[config.mk]
export PLATFORM = ihp-sg13g2
export DESIGN_NAME = ps2_key_decoder_flat
export DESIGN_NICKNAME = d
export VERILOG_FILES = /design/src/rtl/ps2_key_decoder_if.sv /design/src/rtl/ps2_key_decoder.sv /design/src/flat_wrapper.sv
export SDC_FILE = /design/constraint.sdc
export NUM_CORES = 1
export LEC_CHECK = 0
export BUFFER_PORTS_ARGS = -buffer_cell sg13g2_buf_2
export CAP_MARGIN = 0
export CELL_PAD_IN_SITES_DETAIL_PLACEMENT = 0
export CELL_PAD_IN_SITES_GLOBAL_PLACEMENT = 1
export CORE_MARGIN = 20
export CORE_UTILIZATION = 36
export DETAILED_ROUTE_END_ITERATION = 8
export PLACE_DENSITY = 0.64
export SLEW_MARGIN = 20
export SYNTH_ARGS = -nofsm -noshare
export SYNTH_HDL_FRONTEND = slang
export SYNTH_SLANG_ARGS = --single-unit
export TNS_END_PERCENT = 50
[constraint.sdc]
create_clock -name clk -period 2.3 [get_ports clk]
set_input_delay 0 -clock clk [delete_from_list [all_inputs] [get_ports clk]]
set_output_delay 0 -clock clk [all_outputs]
set_load 0.01 [all_outputs]
[src/rtl/ps2_key_decoder_if.sv]
// Decoded key-event bundle from the PS/2 receiver to the game processor.
// Strobes are single-cycle; no backpressure (the consumer must sample on key_valid).
interface ps2_key_decoder_if;
  logic [7:0] keycode;
  logic       key_make;
  logic       key_ext;
  logic       key_valid;
  logic       frame_err;

  modport master (output keycode, key_make, key_ext, key_valid, frame_err);
  modport slave  (input  keycode, key_make, key_ext, key_valid, frame_err);
endinterface

[src/rtl/ps2_key_decoder.sv]
// PS/2 scan-code-set-2 receiver; key_valid/frame_err 1 clk after the stop-bit fall event, no backpressure.
// Optional PS2_PARITY_CHECK_EN: enables odd-parity checking of each frame.
module ps2_key_decoder #(
  parameter int FILTER_LEN     = 8,
  parameter int TIMEOUT_CYCLES = 50000
) (
  input  logic               clk,
  input  logic               reset,
  input  logic               ps2_clk,
  input  logic               ps2_dat,
  ps2_key_decoder_if.master  key
);

  localparam int TW = $clog2(TIMEOUT_CYCLES + 1);

  typedef enum logic [1:0] {IDLE, DATA, PARITY, STOP} state_t;

  state_t                state, state_nxt;
  logic                  clk_s1, clk_s2, dat_s1, dat_s2;
  logic [FILTER_LEN-1:0] hist;
  logic                  filt, filt_prev, fall;
  logic [2:0]            bit_cnt, bit_cnt_nxt;
  logic [7:0]            shreg, shreg_nxt;
  logic [TW-1:0]         tmo_cnt;
  logic                  tmo_hit;
  logic                  frame_good;
  logic                  byte_done, byte_bad, start_bad;
  logic                  ext_pend, brk_pend;
`ifdef PS2_PARITY_CHECK_EN
  logic                  par_bit, par_nxt;
`endif

  // Lines idle high, so the synchronizers and filter come out of reset at 1.
  always_ff @(posedge clk or negedge reset) begin
    if (!reset) begin
      clk_s1    <= 1'b1;
      clk_s2    <= 1'b1;
      dat_s1    <= 1'b1;
      dat_s2    <= 1'b1;
      hist      <= '1;
      filt      <= 1'b1;
      filt_prev <= 1'b1;
    end else begin
      clk_s1    <= ps2_clk;
      clk_s2    <= clk_s1;
      dat_s1    <= ps2_dat;
      dat_s2    <= dat_s1;
      hist      <= {hist[FILTER_LEN-2:0], clk_s2};
      if (&hist)
        filt <= 1'b1;
      else if (~|hist)
        filt <= 1'b0;
      filt_prev <= filt;
    end
  end

  assign fall    = filt_prev & ~filt;
  assign tmo_hit = (state != IDLE) && !fall && (tmo_cnt == TW'(TIMEOUT_CYCLES));

`ifdef PS2_PARITY_CHECK_EN
  assign frame_good = dat_s2 & (^shreg ^ par_bit);
`else
  assign frame_good = dat_s2;
`endif

  always_ff @(posedge clk or negedge reset) begin
    if (!reset) begin
      state   <= IDLE;
      bit_cnt <= '0;
      shreg   <= '0;
      tmo_cnt <= '0;
`ifdef PS2_PARITY_CHECK_EN
      par_bit <= 1'b0;
`endif
    end else begin
      state   <= state_nxt;
      bit_cnt <= bit_cnt_nxt;
      shreg   <= shreg_nxt;
`ifdef PS2_PARITY_CHECK_EN
      par_bit <= par_nxt;
`endif
      // Saturating idle-time counter, only meaningful inside a frame.
      if (fall || state == IDLE)
        tmo_cnt <= '0;
      else if (tmo_cnt != TW'(TIMEOUT_CYCLES))
        tmo_cnt <= tmo_cnt + 1'b1;
    end
  end

  always_comb begin
    state_nxt   = state;
    bit_cnt_nxt = bit_cnt;
    shreg_nxt   = shreg;
`ifdef PS2_PARITY_CHECK_EN
    par_nxt     = par_bit;
`endif
    byte_done   = 1'b0;
    byte_bad    = 1'b0;
    start_bad   = 1'b0;
    if (tmo_hit) begin
      state_nxt = IDLE;
    end else if (fall) begin
      case (state)
        IDLE: begin
          if (!dat_s2) begin
            state_nxt   = DATA;
            bit_cnt_nxt = '0;
          end else begin
            start_bad = 1'b1;
          end
        end
        DATA: begin
          shreg_nxt   = {dat_s2, shreg[7:1]};
          bit_cnt_nxt = bit_cnt + 3'd1;
          if (bit_cnt == 3'd7)
            state_nxt = PARITY;
        end
        PARITY: begin
`ifdef PS2_PARITY_CHECK_EN
          par_nxt   = dat_s2;
`endif
          state_nxt = STOP;
        end
        STOP: begin
          state_nxt = IDLE;
          if (frame_good)
            byte_done = 1'b1;
          else
            byte_bad = 1'b1;
        end
        default: state_nxt = IDLE;
      endcase
    end
  end

  // Prefix folding and output registers; timeout leaves pending prefixes alone.
  always_ff @(posedge clk or negedge reset) begin
    if (!reset) begin
      key.keycode   <= 8'h00;
      key.key_make  <= 1'b0;
      key.key_ext   <= 1'b0;
      key.key_valid <= 1'b0;
      key.frame_err <= 1'b0;
      ext_pend      <= 1'b0;
      brk_pend      <= 1'b0;
    end else begin
      key.key_valid <= 1'b0;
      key.frame_err <= start_bad | byte_bad | tmo_hit;
      if (byte_bad) begin
        ext_pend <= 1'b0;
        brk_pend <= 1'b0;
      end else if (byte_done) begin
        if (shreg == 8'hE0) begin
          ext_pend <= 1'b1;
        end else if (shreg == 8'hF0) begin
          brk_pend <= 1'b1;
        end else if (shreg inside {8'h00, 8'hAA, 8'hEE, 8'hFA, 8'hFC, 8'hFE, 8'hFF}) begin
          ext_pend <= 1'b0;
          brk_pend <= 1'b0;
        end else begin
          key.keycode   <= shreg;
          key.key_make  <= ~brk_pend;
          key.key_ext   <= ext_pend;
          key.key_valid <= 1'b1;
          ext_pend      <= 1'b0;
          brk_pend      <= 1'b0;
        end
      end
    end
  end

endmodule

[src/flat_wrapper.sv]
// flat-port wrapper written by rule: the top's interface ports become plain ports
module ps2_key_decoder_flat 
#(
  parameter int FILTER_LEN     = 8,
  parameter int TIMEOUT_CYCLES = 50000
)
  (clk, reset, ps2_clk, ps2_dat, key_keycode, key_key_make, key_key_ext, key_key_valid, key_frame_err);
  ps2_key_decoder_if key_i ();
  input  logic clk;
  input  logic reset;
  input  logic ps2_clk;
  input  logic ps2_dat;
  output wire logic [$bits(key_i.keycode)-1:0] key_keycode;
  output wire logic [$bits(key_i.key_make)-1:0] key_key_make;
  output wire logic [$bits(key_i.key_ext)-1:0] key_key_ext;
  output wire logic [$bits(key_i.key_valid)-1:0] key_key_valid;
  output wire logic [$bits(key_i.frame_err)-1:0] key_frame_err;
  assign key_keycode = key_i.keycode;
  assign key_key_make = key_i.key_make;
  assign key_key_ext = key_i.key_ext;
  assign key_key_valid = key_i.key_valid;
  assign key_frame_err = key_i.frame_err;
  ps2_key_decoder #(.FILTER_LEN(FILTER_LEN), .TIMEOUT_CYCLES(TIMEOUT_CYCLES)) u_core (.clk(clk), .reset(reset), .ps2_clk(ps2_clk), .ps2_dat(ps2_dat), .key(key_i));
endmodule
==> results.yml, run 1 <==
pwr:
  power.share.clock_pct: 36.4
  power.net_switching_w: 0.0003165
  seqPwrFrac_pct: 61.6
  power.internal_w: 0.001902
  cellLeakagePower_nw: 441.9
  power_density_mw_per_mm2: 440.6
  p_comb_share_pct: 2.0
  total_power_w: 0.002219
  peakVddDrop_v: 0.004234
  swShare_pct: 14.26
finish:
  fillCellCount: 683
  multi_input_area_sq_mm: 0.001459
  seq_area_sq_mm: 0.002792
  diodes: 0
  nNetsFinal: 256
  synthToLayoutAreaGrowth_pct: 14.81
  drive_gt1_share_pct: 15.95
  finalNonFillerCells: 257
  final_util_pct: 43.29
critical_path:
  reg2regPathDepth: 5
  cp_max_fo: 8
  r2r_end: "u_core.tmo_cnt[12]"
  regToRegSetupSlack_ns: 0.86
  r2r_start: "u_core.tmo_cnt[1]"
  startpoint: "u_core.tmo_cnt[1]"
  required_ns: 2.52
  endpoint_kind: "flop"
  setup.worst_path.end: "u_core.tmo_cnt[12]"
  path_class: "flop to flop"
  cp-start-kind: "flop"
  crit_arrival_ns: 1.66
floorplan:
  rows: 28
  dieArea_sq_mm: 0.02262
  taps: 0
  die_width_um: 150.4
  io_pins: 16
  start_util_pct: 37.71
  core-area_sq_mm: 0.01163
  die_h_um: 150.4
drt:
  drt-pass1-iter-count: 4
  num_vias: 1551
  drt_iter0_markers: 89
  drt_wl_total_mm: 5.736
  route.metal3.wl_mm: 2.779
  route.metal4.wl_um: 74
  wire_per_inst_um: 22.32
  ant_nets: 0
  drc: 0
  metal2Wirelength_mm: 2.883
  viasPerCell: 6.035
worst_hold_path:
  hold_path_depth: 3
  hp-class: "input port to flop"
synth:
  yosys_warnings: 1
  synth_ff_type: "dfrbpq_1"
  postSynthCellCount: 207
  ys_seq_area_share_pct: 63.65
  synth_cell_types: 33
  syn_nets: 211
  post_synth.cell_area_avg_sq_um: 21.19
  synth_area_sq_mm: 0.004387
  yosys_register_bits: 57
placed_design:
  dp_hpwl_mm: 4.082
  numPlacedInstances: 230
  pre_cts_slack_ns: 0.8711
  io_buffers: 15
  gp_congestion: 0.4614
timing:
  max_slew_margin_pct: 79.52
  tns_ns: 0
  fin_skew_ns: 0.001718
  fanout_violations: 1
  drv_slew: 0
  post-route-min-period_ns: 1.440
  worstMarginPinSlew_ns: 0.5135
  fin_crit_sh_pct: 62.61
  max_clock_freq_mhz: 694.4
  final-hold-violation-count: 0
  rsz0062_at_grt: "no"
  worst_slack_ns: 0.8599
  setup_viol: 0
clocking:
  clock_latency_ns: 0.33
  htree_levels: 4
  clkTransAtPathRegs_ns: 0.03
  tritoncts: "done"
  clockBufferDepth: 2
  cts_root_buffer: "buf_4"
  cts_resized: 0
  numCtsBuffers: 17
  clkSinkCount: 57
grt:
  grt_usage_pct: 3.966
  globalRouteOverflowTotal: 0
  grt_start_max_net_pins: 17
  grt_pass1_vias: 1749
  grt_pass1_wl_mm: 9.770
  antenna_found_initial: 0
run_status:
  status: "finished with violations"
  violations: "max-fanout violations"
job:
  maxCapViolCount: 0
cells in the final DEF, fill, tap and decap left out, drive strengths merged, types with 6 or more instances in the layout:
| master | n |
|---|---|
| buf | 44 |
| nand3 | 6 |
| nor4 | 9 |
| nand2 | 10 |
| mux2 | 17 |
| nor3 | 6 |
| nor2 | 28 |
| xnor2 | 11 |
| nand4 | 6 |
| dfrbpq | 57 |
| o21ai | 6 |
| a21oi | 8 |
| inv | 22 |
area by class of cell:
cell class	instances	share of cell area, %
clock inverter	7	0.7565
timing repair buffer	30	5.439
inverter	15	1.621
multi-input combinational	131	28.96
sequential	57	55.44
clock buffer	17	7.781
cell families (layout without fill, tap and decap cells):
family | Yosys count | in the layout | share of synthesized area [%]
DFF | 57 | 57 | 63.65
AOI/OAI and AO/OA | 17 | 17 | 3.763
muxes | 17 | 17 | 7.072
and+or+nand+nor | 82 | 82 | 17.45
xor gates and xnor gates | 15 | 15 | 4.963
buffers and inverters | 19 | 69 | 3.102
layer usage:
layer   share of wire, %  global-route usage [%]  vias up
Metal5                 0                       0        -
Metal4               1.3                       0        0
Metal3                48                   7.195       15
Metal2                50                   8.816      684
Metal1                 -                       -      852
Yosys cell counts (all sizes together), types with 3 or more instances:
| cell | instances | area share, % |
|---|---|---|
| dfrbpq | 57 | 64 |
| nor2 | 28 | 4.7 |
| mux2 | 17 | 7.1 |
| inv | 15 | 1.9 |
| xnor2 | 11 | 3.6 |
| nand2 | 10 | 1.7 |
| nor4 | 9 | 2.7 |
| a21oi | 8 | 1.7 |
| nand3 | 6 | 1.2 |
| nand4 | 6 | 1.5 |
| nor3 | 6 | 1.2 |
| o21ai | 6 | 1.2 |
| and4 | 4 | 1.4 |
| buf | 4 | 1.2 |
| nor2b | 4 | 0.91 |
| xor2 | 4 | 1.3 |
| nand2b | 3 | 0.62 |
| or2 | 3 | 0.62 |
worst min path at each step:
stage	startpoint	slack [ns]	end
CTS	ps2_dat	0.13	u_core.dat_s1
finish	ps2_clk	0.14	u_core.clk_s1
global route	ps2_clk	0.11	u_core.clk_s1
floorplan	ps2_clk	0.05	u_core.clk_s1
global placement	ps2_dat	0.11	u_core.dat_s1
detailed placement	ps2_dat	0.11	u_core.dat_s1
through the flow:
stage | hold slack (ns) | area, sq um
floorplan | 0.05084 | 4387
CTS | 0.1258 | 5037
global placement | 0.1107 | 4558
global route | 0.1132 | 5037
finish | 0.1360 | 5037
detailed placement | 0.1086 | 4558
critical path: stages, from the launching register on:
cell and delay [ns]:
dfrbpq_1 0.23, and4_1 0.22, nand4_1 0.46, nor3_1 0.24, xnor2_1 0.13, nor2_1 0.04
state kept, by name (all words and copies together), names as in the netlist:
name,cells
u_core.filt,1
u_core.clk_s2,1
u_core.hist,8
u_core.state,2
u_core.brk_pend,1
u_core.ext_pend,1
u_core.dat_s1,1
u_core.bit_cnt,3
u_core.filt_prev,1
u_core.key.keycode,8
u_core.shreg,8
u_core.key.key_valid,1
u_core.dat_s2,1
u_core.key.key_ext,1
u_core.clk_s1,1
u_core.key.key_make,1
u_core.tmo_cnt,16
u_core.key.frame_err,1
repair_timing:
| action | 4_1_cts | 5_1_grt |
|---|---|---|
| endpoints found under the hold margin | 6 | 0 |
| setup buffers | 0 | 0 |
| hold buffers | 3 | 0 |
power groups by stage:
stage,registers (W),clock network (W),logic [W]
after global routing,0.00137,0.000869,0.0000496
after detailed placement,0.00138,0,0.0000414
after CTS,0.00137,0.000826,0.0000447
after global placement,0.00138,0,0.0000416
after floorplan,0.00138,0,0.0000183
final,0.00137,0.000809,0.0000434
Power figures use the tool's default switching activity.
==> inputs of run 2 (changes only) <==
--- a/config.mk
+++ b/config.mk
@@ -5,6 +5,7 @@
 export SDC_FILE = /design/constraint.sdc
 export NUM_CORES = 1
 export LEC_CHECK = 0
+export ABC_AREA = 1
 export BUFFER_PORTS_ARGS = -buffer_cell sg13g2_buf_2
 export CAP_MARGIN = 0
 export CELL_PAD_IN_SITES_DETAIL_PLACEMENT = 0
@@ -12,7 +13,7 @@
 export CORE_MARGIN = 20
 export CORE_UTILIZATION = 36
 export DETAILED_ROUTE_END_ITERATION = 8
-export PLACE_DENSITY = 0.64
+export PLACE_DENSITY = 0.65
 export SLEW_MARGIN = 20
 export SYNTH_ARGS = -nofsm -noshare
 export SYNTH_HDL_FRONTEND = slang
==> constraint.sdc (replaced) <==
create_clock -name clk -period 1.4 [get_ports clk]
set_input_delay 0 -clock clk [delete_from_list [all_inputs] [get_ports clk]]
set_output_delay 0 -clock clk [all_outputs]
set_load 0.01 [all_outputs]
==> results.yml, run 2 <==
grt:
  grt_start_max_net_pins: 17
  antenna_found_initial: 0
  grt_usage_pct: 4.169
  grt_pass1_wl_mm: 10.22
  globalRouteOverflowTotal: 0
  grt_pass1_vias: 1801
run_status:
  violations: "max-fanout violations"
  status: "finished with violations"
finish:
  fillCellCount: 734
  mostFrequentLayoutCells: "57 x dfrbpq_1, 51 x nand2_1, 35 x inv_1"
  synthToLayoutAreaGrowth_pct: 15.89
  finalNonFillerCells: 309
  layout_commonest_cell: "dfrbpq_1"
  nNetsFinal: 308
  top_register: "u_core.tmo_cnt"
  diodes: 0
  drive_gt1_share_pct: 12.62
  largest_reg_flops: 16
  final_area_sq_mm: 0.005082
pwr:
  swShare_pct: 20.01
  peakVddDrop_v: 0.004758
  p_comb_share_pct: 10.7
  power_density_mw_per_mm2: 897.5
  seqPwrFrac_pct: 59.7
  cellLeakagePower_nw: 430.0
  power.net_switching_w: 0.0009128
  power.share.clock_pct: 29.7
  power.internal_w: 0.003648
timing:
  fanout_violations: 1
  max_slew_margin_pct: 90.84
  rsz0062_at_grt: "no"
  fin_skew_ns: 0.007404
  drv_slew: 0
  setup_viol: 0
  worstMarginPinSlew_ns: 0.2297
  final-hold-violation-count: 0
  max_clock_freq_mhz: 807.2
  post-route-min-period_ns: 1.239
  fin_crit_sh_pct: 88.49
  whs_ns: 0.1374
  tns_ns: 0
drt:
  viasPerCell: 5.654
  drt_iter0_markers: 50
  wire_per_inst_um: 20.00
  ant_nets: 0
  drc: 0
  drt-pass1-iter-count: 4
  drt_wl_total_mm: 6.180
  route.metal3.wl_mm: 2.912
  num_vias: 1747
  route.metal4.wl_um: 4
  metal2Wirelength_mm: 3.263
placed_design:
  io_buffers: 15
  dp_hpwl_mm: 4.578
  gp_congestion: 0.4684
  place_area_sq_mm: 0.004603
  numPlacedInstances: 282
floorplan:
  core-area_sq_mm: 0.01163
  dieArea_sq_mm: 0.02261
  taps: 0
  start_util_pct: 37.69
  die_h_um: 150.4
  io_pins: 16
  die_width_um: 150.4
  rows: 28
synth:
  yosys_register_bits: 57
  yosys_warnings: 1
  post_synth.cell_area_avg_sq_um: 17.27
  synth.area.top_cells: "dfrbpq_1 64%, nand2_1 8.4%, nor2_1 5.0%, nand3_1 3.5%, inv_1 3.5%"
  synth_top_area_share_pct: 63.68
  synth_cell_types: 24
  synth_area_sq_mm: 0.004385
  synth_common_cells: "57 x dfrbpq_1, 51 x nand2_1, 30 x nor2_1"
  yosys.area.top_type: "dfrbpq_1"
  yosysMostFrequentCell: "dfrbpq_1"
  syn_nets: 258
  synth_ff_type: "dfrbpq_1"
  ys_seq_area_share_pct: 63.68
  postSynthCellCount: 254
job:
  maxCapViolCount: 0
clocking:
  clkSinkCount: 57
  clockBufferDepth: 2
  cts_root_buffer: "buf_4"
  clock_latency_ns: 0.33
  clkTransAtPathRegs_ns: 0.03
  numCtsBuffers: 17
  postCtsSetupBuffers: 0
  htree_levels: 4
  tritoncts: "done"
critical_path:
  path_class: "flop to flop"
  regToRegSetupSlack_ns: 0.16
  cp-start-kind: "flop"
  cp_max_fo: 7
  endpoint_kind: "flop"
  required_ns: 1.62
  crit_arrival_ns: 1.46
worst_hold_path:
  hp-class: "input port to flop"
## run 2: worst paths after layout
kind / startpoint / cells after the start / to
max: u_core.filt / 10 / u_core.key.key_make
min: ps2_clk / 3 / u_core.clk_s1
max reg2reg: u_core.filt / 10 / u_core.key.key_make
min reg2reg: u_core.clk_s2 / 0 / u_core.hist[0]
max in group asynchronous: reset / 4 / u_core.shreg[1]
min in group asynchronous: reset / 2 / u_core.dat_s1
## run 2: cell families after synthesis
kind of cell	count (synthesis)	share of synthesized area [%]
DFF	57	63.68
AOI/OAI and AO/OA	25	5.417
buffers and inverters	34	4.799
and+or+nand+nor	138	26.11
## run 2: metrics by stage
stage          util [%]  power, W  worst slack, ns
6_report          43.68  0.004561           0.1612
5_1_grt           43.68  0.004761          0.03296
4_1_cts           43.68  0.004600           0.1587
3_5_place_dp      39.57  0.003236           0.1629
3_3_place_gp      39.57  0.003227           0.2166
2_1_floorplan         -  0.003046           0.4024
## run 2: layout make-up
type,count,area [sq um],share of cell area [%]
flip-flops and latches,57,2792,54.94
clock inverters,7,38.10,0.7497
clock buffers,17,391.9,7.712
inverters,29,159.7,3.142
repair buffers,36,317.5,6.248
multi-input cells,163,1383,27.20
## run 2: per-layer routing
| metal | global-route usage [%] | part of all wire [%] | up-vias |
|---|---|---|---|
| Metal5 | 0 | 0 | - |
| Metal4 | 0 | 0.065 | 0 |
| Metal3 | 7.100 | 47 | 4 |
| Metal2 | 9.872 | 53 | 763 |
| Metal1 | - | - | 980 |
## run 2: critical path, cell delays in order, from the launching register on
cell and delay [ns]:
dfrbpq_1 0.18, inv_2 0.04, nor2_2 0.11, nand3_1 0.17, nor2_1 0.09, nand2_1 0.08, a21oi_2 0.11, nand2_2 0.13
buf_1 0.13, nand2_1 0.05, nand2_1 0.05
## run 2: power by group through the flow
stage               Clock (W)  Combinational, W  Sequential, W
finish                0.00135          0.000487        0.00272
detailed placement          0          0.000489        0.00275
floorplan                   0          0.000331        0.00271
global placement            0          0.000482        0.00275
global route          0.00145          0.000555        0.00275
CTS                   0.00138          0.000495        0.00273
## run 2: what timing repair did
item                      in CTS  in global routing
gates resized for setup        0                  0
hold endpoints to repair       6                  0
hold buffers                   3                  0
